[config.mk]
export PLATFORM = asap7
export DESIGN_NAME = branch_checkpoint_ctrl
export DESIGN_NICKNAME = d
export VERILOG_FILES = /design/src/rtl/mips_core_pkg.sv /design/src/rtl/ckpt_cam_match.sv /design/src/rtl/branch_checkpoint_ctrl.sv
export SDC_FILE = /design/constraint.sdc
export NUM_CORES = 1
export LEC_CHECK = 0
export BUFFER_PORTS_ARGS = -buffer_cell BUFx2_ASAP7_75t_R
export CORE_AREA = 1 1 14.8 15
export CORNER = BC
export DETAILED_ROUTE_END_ITERATION = 6
export DIE_AREA = 0 0 15.8 16
export GPL_TIMING_DRIVEN = 0
export PLACE_DENSITY = 0.82
export SLEW_MARGIN = 20
export SYNTH_ARGS = -nofsm -noshare
export SYNTH_HDL_FRONTEND = slang
export SYNTH_HIERARCHICAL = 1
export SYNTH_MINIMUM_KEEP_SIZE = 0
export SYNTH_SLANG_ARGS = --single-unit
[constraint.sdc]
# times in ps, capacitances in fF
create_clock -name clk -period 440 [get_ports clk]
set_clock_uncertainty 5 [all_clocks]
set_input_delay 22 -clock clk [delete_from_list [all_inputs] [get_ports clk]]
set_output_delay 22 -clock clk [all_outputs]
set_load 3 [all_outputs]
[src/rtl/mips_core_pkg.sv]
// Shared types for the branch checkpoint controller: slot record, FSM states, default sizing.
package mips_core_pkg;
    localparam int CKPT_NUM   = 4;
    localparam int CKPT_IDX_W = $clog2(CKPT_NUM);
    localparam int CKPT_ID_W  = 20;

    typedef enum logic {CKPT_RUN, CKPT_RECOVER} ckpt_fsm_e;

    typedef struct packed {
        logic                 valid;
        logic                 resolved;
        logic [CKPT_ID_W-1:0] id;
    } ckpt_slot_t;
endpackage

[src/rtl/ckpt_cam_match.sv]
// N-way equality compare of a resolve id against the live checkpoint ids; purely combinational.
module ckpt_cam_match #(
    parameter  int N     = 4,
    parameter  int ID_W  = 20,
    localparam int IDX_W = $clog2(N)
) (
    input  logic [ID_W-1:0]  key,
    input  logic [N-1:0]     valid,
    input  logic [ID_W-1:0]  ids [N],
    output logic             hit,
    output logic [N-1:0]     onehot,
    output logic [IDX_W-1:0] idx
);
    always_comb begin
        onehot = '0;
        idx    = '0;
        for (int i = 0; i < N; i++) begin
            onehot[i] = valid[i] && (ids[i] == key);
            if (onehot[i]) idx = IDX_W'(i);
        end
        hit = |onehot;
    end
endmodule

[src/rtl/branch_checkpoint_ctrl.sv]
// Branch checkpoint allocator: circular slot FIFO, in-order retire, mispredict squash + restore pulse.
// Define BRANCH_CKPT_STATS_EN to add saturating grant / mispredict / full-stall counters.
module branch_checkpoint_ctrl
    import mips_core_pkg::*;
#(
    parameter  int NUM_CKPT = CKPT_NUM,
    parameter  int ID_WIDTH = CKPT_ID_W,
    localparam int IDX_W    = $clog2(NUM_CKPT),
    localparam int CNT_W    = IDX_W + 1
) (
    input  logic                clk,
    input  logic                rst,
    input  logic                alloc_req,
    input  logic [ID_WIDTH-1:0] alloc_id,
    output logic                alloc_gnt,
    output logic [IDX_W-1:0]    alloc_idx,
    output logic                full,
    input  logic                resolve_valid,
    input  logic [ID_WIDTH-1:0] resolve_id,
    input  logic                resolve_mispredict,
    output logic                restore_valid,
    output logic [IDX_W-1:0]    restore_idx,
    output logic [ID_WIDTH-1:0] flush_id,
    output logic                branch_pending,
    output logic [ID_WIDTH-1:0] oldest_pending_id
`ifdef BRANCH_CKPT_STATS_EN
    ,
    output logic [31:0]         stat_alloc,
    output logic [31:0]         stat_mispredict,
    output logic [31:0]         stat_full_stall
`endif
);
    ckpt_slot_t          slots    [NUM_CKPT];
    ckpt_slot_t          slot_nxt [NUM_CKPT];
    logic [ID_WIDTH-1:0] slot_ids [NUM_CKPT];
    logic [NUM_CKPT-1:0] slot_valid;
    logic [NUM_CKPT-1:0] hit_onehot;
    logic [IDX_W-1:0]    head, tail, head_nxt, tail_nxt, hit_idx, off_m, off_i;
    logic [CNT_W-1:0]    count, count_nxt;
    logic                cam_hit, in_run, mispredict_hit, correct_hit, head_retire;
    ckpt_fsm_e           state, state_nxt;

    always_comb begin
        for (int i = 0; i < NUM_CKPT; i++) begin
            slot_valid[i] = slots[i].valid;
            slot_ids[i]   = ID_WIDTH'(slots[i].id);
        end
    end

    ckpt_cam_match #(.N(NUM_CKPT), .ID_W(ID_WIDTH)) u_cam (
        .key    (resolve_id),
        .valid  (slot_valid),
        .ids    (slot_ids),
        .hit    (cam_hit),
        .onehot (hit_onehot),
        .idx    (hit_idx)
    );

    assign in_run         = (state == CKPT_RUN);
    assign mispredict_hit = in_run && resolve_valid && cam_hit && resolve_mispredict;
    assign correct_hit    = in_run && resolve_valid && cam_hit && !resolve_mispredict;
    assign alloc_gnt      = in_run && alloc_req && !full && !mispredict_hit;
    assign alloc_idx      = tail;
    // A squash that starts at head takes the head with it, so it must not also count as a retire.
    assign head_retire    = slots[head].valid && slots[head].resolved
                            && !(mispredict_hit && hit_idx == head);
    // Distance from head orders slots by age, independent of id values.
    assign off_m          = hit_idx - head;

    always_comb begin
        slot_nxt  = slots;
        head_nxt  = head;
        tail_nxt  = tail;
        count_nxt = count + CNT_W'(alloc_gnt) - CNT_W'(head_retire);
        off_i     = '0;
        if (correct_hit) slot_nxt[hit_idx].resolved = 1'b1;
        if (alloc_gnt) begin
            slot_nxt[tail] = '{valid: 1'b1, resolved: 1'b0, id: CKPT_ID_W'(alloc_id)};
            tail_nxt       = tail + IDX_W'(1);
        end
        if (head_retire) begin
            slot_nxt[head] = '0;
            head_nxt       = head + IDX_W'(1);
        end
        if (mispredict_hit) begin
            for (int i = 0; i < NUM_CKPT; i++) begin
                off_i = IDX_W'(i) - head;
                if (off_i >= off_m) slot_nxt[i] = '0;
            end
            tail_nxt  = hit_idx;
            count_nxt = CNT_W'(off_m) - CNT_W'(head_retire);
        end
    end

    always_comb begin
        state_nxt = state;
        case (state)
            CKPT_RUN:     if (mispredict_hit) state_nxt = CKPT_RECOVER;
            CKPT_RECOVER: state_nxt = CKPT_RUN;
            default:      state_nxt = CKPT_RUN;
        endcase
    end

    always_comb begin
        branch_pending = 1'b0;
        for (int i = 0; i < NUM_CKPT; i++)
            branch_pending = branch_pending | (slots[i].valid & ~slots[i].resolved);
        oldest_pending_id = branch_pending ? ID_WIDTH'(slots[head].id) : '0;
    end

    always_ff @(posedge clk or posedge rst) begin
        if (rst) begin
            for (int i = 0; i < NUM_CKPT; i++) slots[i] <= '0;
            head          <= '0;
            tail          <= '0;
            count         <= '0;
            full          <= 1'b0;
            state         <= CKPT_RUN;
            restore_valid <= 1'b0;
            restore_idx   <= '0;
            flush_id      <= '0;
        end else begin
            slots         <= slot_nxt;
            head          <= head_nxt;
            tail          <= tail_nxt;
            count         <= count_nxt;
            full          <= (count_nxt == CNT_W'(NUM_CKPT));
            state         <= state_nxt;
            restore_valid <= mispredict_hit;
            if (mispredict_hit) begin
                restore_idx <= hit_idx;
                flush_id    <= resolve_id;
            end
        end
    end

`ifdef BRANCH_CKPT_STATS_EN
    always_ff @(posedge clk or posedge rst) begin
        if (rst) begin
            stat_alloc      <= '0;
            stat_mispredict <= '0;
            stat_full_stall <= '0;
        end else begin
            if (alloc_gnt && stat_alloc != '1)             stat_alloc      <= stat_alloc + 32'd1;
            if (mispredict_hit && stat_mispredict != '1)   stat_mispredict <= stat_mispredict + 32'd1;
            if (alloc_req && full && stat_full_stall != '1) stat_full_stall <= stat_full_stall + 32'd1;
        end
    end
`endif
endmodule

==> results.md, run 1 <==
- Pleak: roughly 83 nW
- Period utilization: between 90% and 100%
- Int Power: approximately 1.5 mW
- Largest net degree at the start of global routing: around 50
- Final Core Density: about three quarters
- Clock Path Buffers: 2
- PD cells: around 16000 mW/mm^2
- Initial Utilization: roughly three fifths
- # rows: a little over 50
- Gate power share: a little under half
- Wire length per cell: 2.30 um
- ANT cells: 0
- Filler cells: slightly above 900
- Fmax achieved: 2300 MHz
- Fin area: 142 um^2
- Post-synthesis cell count: a little over 800
- Slew Limit Fails: 0
- Fin nets: about 1200
- CTS tree: done
- Status: finished, final reports clean
- Setup violators final: 0
- Area Growth Syn to Fin: 26.3%
- Drt drc: 0
- Worst Tran Pin Value: between 70 and 80 ps
- Post-synthesis instance area: roughly 110 um^2
- Num CTS Buffers: 17
- Final WS setup: 5.79 ps
- Via count: between 9000 and 10000
- Reg2reg path depth: 18
- Startpoint type of the worst setup path: register
- Dpl cells: approximately 1100
- Sw Share: 35.3%
- Crit path max fanout: 5
- Routability cong.: just over 0.7
- Die area: between 200 and 300 um^2
- Worst slew margin: between 70% and 80%
- Antenna viol nets, final: 0
- PortBufs: ~90
- Initial drt markers: 260
- Syn. warnings: 33
- Worst setup EP type: register
- CTS sink count: approximately 120
- Syn Area/Cell: between 0.1 and 0.15 um^2
- Final wirelength: ~3000 um
- Flop pwr share: 31.8%
- Placed cell area: approximately 130 um^2
- Max cap viols: 0
- Vias in the first global route: 8402
- Reg2reg end: count[2]$_DFF_PP0_
- GRT Util Overall: roughly 14%
- Clock slew at reported path FFs: around 12 ps
- H-tree Lvls: 4
- Die width: approximately 16 um
- Share of cells above drive strength 1: between 40 and 50%
- Pre-antenna DRT Iters: 4
- Clock power share: between 20% and 30%
- Final HPWL DP: around 2100 um
- Die Span Y: about 16 um
- Final min period: 434 ps
- Clk Latency, worst-skew pair: 63 ps
- # IOs: between 90 and 100
- Worst Hold Slack: 1.70 ps
- Worst vdd rail ir drop: roughly 4.8 mV
- Grt ovf: 0
- Hold Crit Start: alloc_id[8]
- CP arrival: approximately 480 ps
- Fin cells: approximately 1300
- Core area: 190 um^2
- Worst R2R Setup Slack: 6 ps
- Final Hold Viols: 0
- WHS Endpoint: slot_ids[8]$_DFF_PP0_
- Worst path required time: 483 ps
- Crit path kind: register to register
- Hold Crit Depth: 4
- Reg2Reg Launch Point: slot_ids[49]$_DFF_PP0_
- CTS root buf: BUFx4
- Worst Hold Class: input pin to register
- Worst slack, placed: -8.38 ps
- First-pass GRT wire length: 4480 um
- NetSw: slightly above 0.8 mW
- Avg Vias per Cell: 7.24
## layout make-up
class / count / area (um^2) / share of cell area (%)
inverters: 154 / 6.81 / 4.80
clock inverters: 12 / 1.11 / 0.781
clock buffers: 20 / 4.01 / 2.83
flip-flops and latches: 119 / 45.1 / 31.8
tie cells: 119 / 5.21 / 3.67
multi-input cells: 500 / 56.1 / 39.5
well taps: 102 / 2.97 / 2.10
plain buffers: 54 / 4.43 / 3.12
repair buffers: 213 / 16.1 / 11.4
## placed cells by master (no fill, tap or decap), types with 2 or more instances in the layout
master and count:
BUFx12 2, AO21x1 3, OAI22x1 7, AO221x1 3
TIEHIx1 119, MAJx2 2, BUFx10 16, INVx4 2
INVx3 5, BUFx2 244, OR3x1 8, AND3x1 5
AO222x2 3, BUFx6f 5, NOR2x1 6, OR2x2 27
AND3x4 2, AND2x2 10, XNOR2x2 12, OA21x2 50
AO22x1 9, INVx5 7, OA211x2 126, BUFx16f 2
OA22x2 2, NAND2x1 129, BUFx3 16, OR5x1 3
INVx1 151, XOR2x2 56, OAI21x1 6, OR4x1 22
DFFASRHQNx1 119
## power by group through the flow
stage	clock (mW)	sequential, mW	combinational, mW
6_report	0.471	0.742	1.12
5_1_grt	0.484	0.749	1.15
4_1_cts	0.471	0.739	1.10
3_5_place_dp	0	0.744	1.06
3_3_place_gp	0	0.750	1.05
2_1_floorplan	0	0.730	0.904
## flip-flops by register name, summed over array words and instances, names as in the netlist
name and cells:
slots 4, slot_ids 80, restore_valid 1, count 3, head 2, full 1
slot_valid 4, restore_idx 2, flush_id 20, alloc_idx 2
## metrics by stage
stage | TNS (ps) | total power [mW]
floorplan | 0 | 1.63
detailed placement | -16.6 | 1.81
CTS | 0 | 2.31
global route | -0.0468 | 2.39
finish | 0 | 2.33
global placement | -12.6 | 1.80
## repair_timing
item / in CTS / in global routing
hold buffers: 104 / 8
hold endpoints to repair: 131 / 20
setup endpoints to repair: 3 / 2
setup buffers: 4 / 3
pin swaps: 3 / 3
gates resized for setup: 1 / 1
## metal layers
| layer | wire, um | part of all wire (%) | GRT usage, % |
|---|---|---|---|
| M2 | 938 | 31 | 32.1 |
| M3 | 1490 | 50 | 29.4 |
| M4 | 439 | 15 | 3.65 |
| M5 | 110 | 3.7 | 4.21 |
| M6 | 0 | 0 | 0 |
| M7 | 0 | 0 | 0 |
## critical path, cell delays in order, from the launching register on
cell and delay, ps:
DFFASRHQNx1 45, INVx1 14, XOR2x2 20, OR4x1 27
OR4x1 29, OR4x1 27, OR4x2 36, NAND3x1 17
AND3x4 24, NAND2x2 9, INVx3 10, AND3x4 24
NOR3x2 11, XNOR2x2 24, NAND2x1 10, FAx1 19
XOR2x2 29, XNOR2x2 22, AND2x2 15
## worst max path at each step
stage,startpoint,endpoint,slack [ps],depth (start not counted)
final,slot_ids[49]$_DFF_PP0_,count[2]$_DFF_PP0_,6,18
after global routing,slot_ids[49]$_DFF_PP0_,full$_DFF_PP0_,-0.05,19
after CTS,slot_ids[40]$_DFF_PP0_,count[2]$_DFF_PP0_,6,18
after detailed placement,slot_ids[40]$_DFF_PP0_,count[2]$_DFF_PP0_,-8,18
after global placement,slot_ids[40]$_DFF_PP0_,count[2]$_DFF_PP0_,-6,18
after floorplan,slot_ids[40]$_DFF_PP0_,count[2]$_DFF_PP0_,19,18
Power figures use the tool's default switching activity.
==> run 2: changes to the inputs <==
--- a/config.mk
+++ b/config.mk
@@ -11,8 +11,7 @@
 export DETAILED_ROUTE_END_ITERATION = 6
 export DIE_AREA = 0 0 15.8 16
 export GPL_TIMING_DRIVEN = 0
-export PLACE_DENSITY = 0.82
-export SLEW_MARGIN = 20
+export PLACE_DENSITY_LB_ADDON = 0.12
 export SYNTH_ARGS = -nofsm -noshare
 export SYNTH_HDL_FRONTEND = slang
 export SYNTH_HIERARCHICAL = 1
==> constraint.sdc (replaced) <==
# times in ps, capacitances in fF
create_clock -name clk -period 475 [get_ports clk]
set_clock_uncertainty 5 [all_clocks]
set_input_delay 23.75 -clock clk [delete_from_list [all_inputs] [get_ports clk]]
set_output_delay 23.75 -clock clk [all_outputs]
set_load 3 [all_outputs]
==> run 2 against run 1 <==
Fmax decreased by 5.1%. Setup slack better by 12 ps. Cell count fell by 2.2%. Wire length shrank 1.6%. Register-to-register slack better by 12 ps. Final area down 1.8%. Combinational power is 9.8% lower. Critical path depth rose by 1. Total power decreased by 9.4%. Core utilization decreased by 1.4 points. Die area unchanged. Largest cell class unchanged. Highest routed layer unchanged.
==> results.md, run 2 (synthesized netlist as in run 1, its figures left out) <==
- Status: finished, final reports clean
- CTS tree: done
- M3 wire length: 1460 um (-1.7%)
- Final Core Density: 73.5% (-1.4 points)
- Largest register FFs: 80 (unchanged)
- Resized Gates After CTS: 0 (-1)
- CTS root buf: BUFx4
- RSZ-0062 raised after global routing: false
- ANT cells: 0 (unchanged)
- CTS sink count: 119 (unchanged)
- Avg Vias per Cell: 7.18 (-0.78%)
- Initial Utilization: 59.2% (unchanged)
- Largest net degree at the start of global routing: 60 (+18%)
- Slowest stage delay, CP: 46 ps (about the same)
- Grt ovf: 0 (unchanged)
- Worst setup EP type: register
- GR Util M3: 28.8% (-0.58 points)
- Clock slew at reported path FFs: 11 ps (about the same)
- H-tree Lvls: 4 (unchanged)
- Drt drc: 0 (unchanged)
- Fmax achieved: 2190 MHz (-5.1%)
- M4 usage: 3.85% (+0.20 points)
- Worst slew margin: 63.4% (-12 points)
- Crit path max fanout: 9 (+4)
- Final wirelength: 2930 um (-1.6%)
- Worst Hold Class: input pin to register
- Core area: 190 um^2 (unchanged)
- First-pass GRT wire length: 4400 um (-1.6%)
- # IOs: 93 (unchanged)
- Die area: 253 um^2 (unchanged)
- Grt peak-use layer: M2
- Worst Tran Pin Value: 117 ps (+38.0 ps)
- Commonest cells after routing, fill and taps aside: BUFx2 (222), INVx1 (152), NAND2x1 (129)
- Pleak: 80.7 nW (-2.5%)
- Most common cell after layout, fill and taps aside: BUFx2
- Startpoint type of the worst setup path: register
- Routability cong.: 0.677 (-3.8%)
- Num CTS Buffers: 17 (unchanged)
- Antenna viol nets, final: 0 (unchanged)
- Via count: 9075 (-3.0%)
- Pre-antenna DRT Iters: 4 (unchanged)
- Worst slack, placed: 26.4 ps (+34.8 ps)
- Final WS setup: 17.5 ps (+11.7 ps)
- Hold buffer count at cts: 87 (-16%)
- Die width: 15.8 um (unchanged)
- PortBufs: 92 (unchanged)
- Clock Path Buffers: 2 (unchanged)
- Slew Limit Fails: 0 (unchanged)
- Worst vdd rail ir drop: 4.36 mV (-8.8%)
- Wire length per cell: 2.32 um (+0.68%)
- PD cells: 15200 mW/mm^2 (-7.7%)
- Period utilization: 96.3% (-2.4 points)
- Setup violators final: 0 (unchanged)
- Most used cell, CP: OR4x1
- Vias in the first global route: 8058 (-4.1%)
- # rows: 51 (unchanged)
- Clk Latency, worst-skew pair: 64 ps (+2 ps)
- Fin nets: 1195 (-2.4%)
- Post-CTS Setup Inserts: 0 (-4)
- Crit path max-delay cell type: DFFASRHQNx1
- Crit path kind: register to register
- Length of routed wiring on M2: 984 um (+4.9%)
- Share of cells above drive strength 1: 48.6% (-1.3 points)
- Initial drt markers: 190 (-27%)
- M4 routed WL: 417 um (-5.0%)
- Final HPWL DP: 2120 um (-0.61%)
- CP arrival: 501 ps (+24 ps)
- GRT Util Overall: 14.1% (-0.090 points)
- Area Growth Syn to Fin: 24.0%
- Final min period: 457 ps (+23.3 ps)
- Max cap viols: 0 (unchanged)
- M2 Usage GRT: 33.4% (+1.3 points)
- Worst path required time: 519 ps (+36 ps)
- Cells along the critical path: INVx1 -> XOR2x1 -> OR4x1 -> OR4x1 -> OR4x1 -> OR4x2 -> NAND3x1 -> AND3x2 -> NAND2x2 -> INVx3 -> AND3x4 -> NOR3x2 -> XNOR2x2 -> NAND2x1 -> FAx1 -> XOR2x2 -> XNOR2x2 -> NAND2x1 -> NOR2x1
- Final Hold Viols: 0 (unchanged)
- Die Span Y: 16 um (unchanged)
- Fin Setup TNS: 0 ps (unchanged)
-- run 2: routing by layer --
metal,share of wire (%),vias to the layer above
M6,0,0
M2,34,4944
M5,2.2,0
M7,0,-
M3,50,806
M1,-,3250
M4,14,75
-- run 2: worst max-delay path: cells and delay by family, from the launching register on --
family	cells	cell delay, ps
xor gates and xnor gates	4	98
and+or+nand+nor	12	242
adders and majority gates	1	18
buffers and inverters	2	28
DFF	1	46
-- run 2: path summary, 6_finish.rpt --
| check | start | to | slack [ps] | cells past startpoint |
|---|---|---|---|---|
| worst max-delay path | slot_ids[40]$_DFF_PP0_ | full$_DFF_PP0_ | 18 | 19 |
| worst min-delay path | alloc_id[14] | slot_ids[54]$_DFF_PP0_ | 2 | 4 |
| worst max register to register | slot_ids[40]$_DFF_PP0_ | full$_DFF_PP0_ | 18 | 19 |
| worst min register to register | slot_valid[1]$_DFF_PP0_ | slot_valid[1]$_DFF_PP0_ | 42 | 1 |
| max in group asynchronous | rst | slot_ids[35]$_DFF_PP0_ | 407 | 6 |
| min in group asynchronous | rst | flush_id[7]$_DFFE_PP0P_ | 8 | 6 |
-- run 2: report_power, final --
part | switching, mW | leakage (nW) | internal, mW
combinational | 0.436 | 62.3 | 0.576
clock | 0.183 | 4.39 | 0.235
sequential | 0.133 | 14.0 | 0.550
total | 0.752 | 80.7 | 1.36
-- run 2: cell type report --
type,count,area (um^2)
Multi-Input combinational cell,500,56.0
Fill cell,1028,50.3
Sequential cell,119,45.1
Timing Repair Buffer,184,13.9
Inverter,154,6.79
Tie cell,119,5.21
Buffer,54,4.43
Clock buffer,19,3.72
Tap cell,102,2.97
Clock inverter,13,1.17
-- run 2: per-stage QoR --
| step | area [um^2] | hold WS (ps) | power [mW] | cells |
|---|---|---|---|---|
| floorplan | 118 | 23.6 | 1.51 | 946 |
| global placement | 127 | 36.9 | 1.67 | 1140 |
| detailed placement | 128 | 25.5 | 1.67 | 1142 |
| CTS | 139 | 0.615 | 2.10 | 1261 |
| global route | 139 | 0.410 | 2.17 | 1264 |
| finish | 139 | 2.15 | 2.11 | 1264 |
==> run 3: changes to the inputs <==
--- a/config.mk
+++ b/config.mk
@@ -12,6 +12,7 @@
 export DIE_AREA = 0 0 15.8 16
 export GPL_TIMING_DRIVEN = 0
 export PLACE_DENSITY_LB_ADDON = 0.12
+export RECOVER_POWER = 100
 export SYNTH_ARGS = -nofsm -noshare
 export SYNTH_HDL_FRONTEND = slang
 export SYNTH_HIERARCHICAL = 1
==> run 3 against run 2 <==
Via count grew 0.24%. Core utilization fell by 0.46 points. Setup slack worse by 3.2 ps. Critical path type unchanged. Critical endpoint unchanged.
==> results.md, run 3 (synthesized netlist as in run 1, its figures left out) <==
- Area Growth Syn to Fin: 23.2%
- Max cap viols: 0 (unchanged)
- Final Hold Viols: 0 (unchanged)
- Worst path required time: 519 ps (about the same)
- Final Power: 2.11 mW (about the same)
- Final Core Density: 73.0% (-0.46 points)
- RSZ-0062 raised after global routing: false
- Clk Latency, worst-skew pair: 64 ps (about the same)
- CTS sink count: 119 (unchanged)
- Fin area: 138 um^2 (-0.63%)
- CTS root buf: BUFx4
- Worst vdd rail ir drop: 4.38 mV (+0.42%)
- Pleak: 79.1 nW (-2.0%)
- Fmax achieved: 2170 MHz (-0.69%)
- Worst slew margin: 25.6% (-38 points)
- CP arrival: 504 ps (+3 ps)
- Status: finished, final reports clean
- Most common cell after layout, fill and taps aside: BUFx2
- Worst Hold Slack: 1.97 ps (-0.177 ps)
- Commonest cells after routing, fill and taps aside: BUFx2 (231), INVx1 (153), NAND2x1 (129)
- Antenna viol nets, final: 0 (unchanged)
- Largest net degree at the start of global routing: 60 (unchanged)
- Fin cells: 1264 (unchanged)
- Core area: 190 um^2 (unchanged)
- Die area: 253 um^2 (unchanged)
- Final WS setup: 14.3 ps (-3.17 ps)
- Final HPWL DP: 2120 um (unchanged)
- PortBufs: 92 (unchanged)
- Initial drt markers: 202 (+6.3%)
- Clock Path Buffers: 2 (unchanged)
- Avg Vias per Cell: 7.20 (+0.24%)
- Via count: 9097 (+0.24%)
- Worst R2R Setup Slack: 14 ps (-3 ps)
- Grt ovf: 0 (unchanged)
- First-pass GRT wire length: 4400 um (unchanged)
- Final min period: 461 ps (+3.17 ps)
- PD cells: 15300 mW/mm^2 (+0.54%)
- Crit path max fanout: 9 (unchanged)
- Share of cells above drive strength 1: 48.5% (-0.17 points)
- Wire length per cell: 2.33 um (+0.27%)
- GRT Util Overall: 14.1% (unchanged)
- Worst Tran Pin Value: 238 ps (+121 ps)
- Worst slack, placed: 26.4 ps (unchanged)
- H-tree Lvls: 4 (unchanged)
- ANT cells: 0 (unchanged)
- Fin nets: 1195 (unchanged)
- Die width: 15.8 um (unchanged)
- CTS tree: done
- Largest register FFs: 80 (unchanged)
- Dpl cells: 1142 (unchanged)
- Worst setup EP type: register
- Resized Gates After CTS: 0 (unchanged)
- Slew Limit Fails: 0 (unchanged)
- Initial Utilization: 59.2% (unchanged)
- Setup violators final: 0 (unchanged)
- Vias in the first global route: 8058 (unchanged)
- Num CTS Buffers: 17 (unchanged)
- Die Span Y: 16 um (unchanged)
- Fin Setup TNS: 0 ps (unchanged)
- Clock slew at reported path FFs: 11 ps (about the same)
- Pre-antenna DRT Iters: 4 (unchanged)
- Final wirelength: 2940 um (+0.27%)
- Worst Hold Class: input pin to register
- # IOs: 93 (unchanged)
- Drt drc: 0 (unchanged)
- Period utilization: 97.0% (+0.67 points)
- # rows: 51 (unchanged)
- Startpoint type of the worst setup path: register
- Crit path kind: register to register
- Routability cong.: 0.677 (unchanged)
- Placed cell area: 128 um^2 (unchanged)
## run 3: per-layer routing
| layer | track usage, % | share of wire (%) | wire [um] | vias to the layer above |
|---|---|---|---|---|
| M7 | 0 | 0 | 0 | - |
| M6 | 0 | 0.068 | 2 | 0 |
| M2 | 33.4 | 34 | 987 | 4975 |
| M3 | 28.8 | 50 | 1480 | 796 |
| M5 | 2.91 | 2.1 | 63 | 2 |
| M1 | - | - | - | 3251 |
| M4 | 3.85 | 14 | 405 | 73 |
## run 3: repair_timing
item                                    CTS  global route
hold buffers                             87             3
setup buffers                             0             0
hold endpoints to repair                219             8
endpoints found under the setup margin    0             0
## run 3: final cells by class
cell class                      count  area (um^2)
Buffer                             54         4.10
Clock inverter                     13         1.17
Clock buffer                       19         3.72
Multi-Input combinational cell    500         56.0
Sequential cell                   119         45.1
Tap cell                          102         2.97
Fill cell                        1041         51.2
Tie cell                          119         5.21
Timing Repair Buffer              184         13.4
Inverter                          154         6.77
## run 3: critical path, cell delays in order (launching register included)
cell         delay, ps
DFFASRHQNx1         46
INVx1               15
XOR2x1              21
OR4x1               28
OR4x1               27
OR4x1               26
OR4x2               36
NAND3x1             18
AND3x1              27
NAND2x2             17
INVx3               14
AND3x4              24
NOR3x2              18
XNOR2x2             25
NAND2x1              8
FAx1                18
XOR2x2              30
XNOR2x2             22
NAND2x1              8
NOR2x1               7
## run 3: path summary, 6_finish.rpt
check / to / from / depth (start not counted)
max: full$_DFF_PP0_ / slot_ids[40]$_DFF_PP0_ / 19
min: slot_ids[54]$_DFF_PP0_ / alloc_id[14] / 4
max reg2reg: full$_DFF_PP0_ / slot_ids[40]$_DFF_PP0_ / 19
min reg2reg: slot_valid[1]$_DFF_PP0_ / slot_valid[1]$_DFF_PP0_ / 1
max in group asynchronous: slot_ids[35]$_DFF_PP0_ / rst / 6
min in group asynchronous: flush_id[7]$_DFFE_PP0P_ / rst / 6
## run 3: power by group
part	switching [mW]	leakage, nW	internal (mW)
clock	0.183	4.39	0.235
sequential	0.133	14.0	0.551
combinational	0.435	60.7	0.574
total	0.751	79.1	1.36
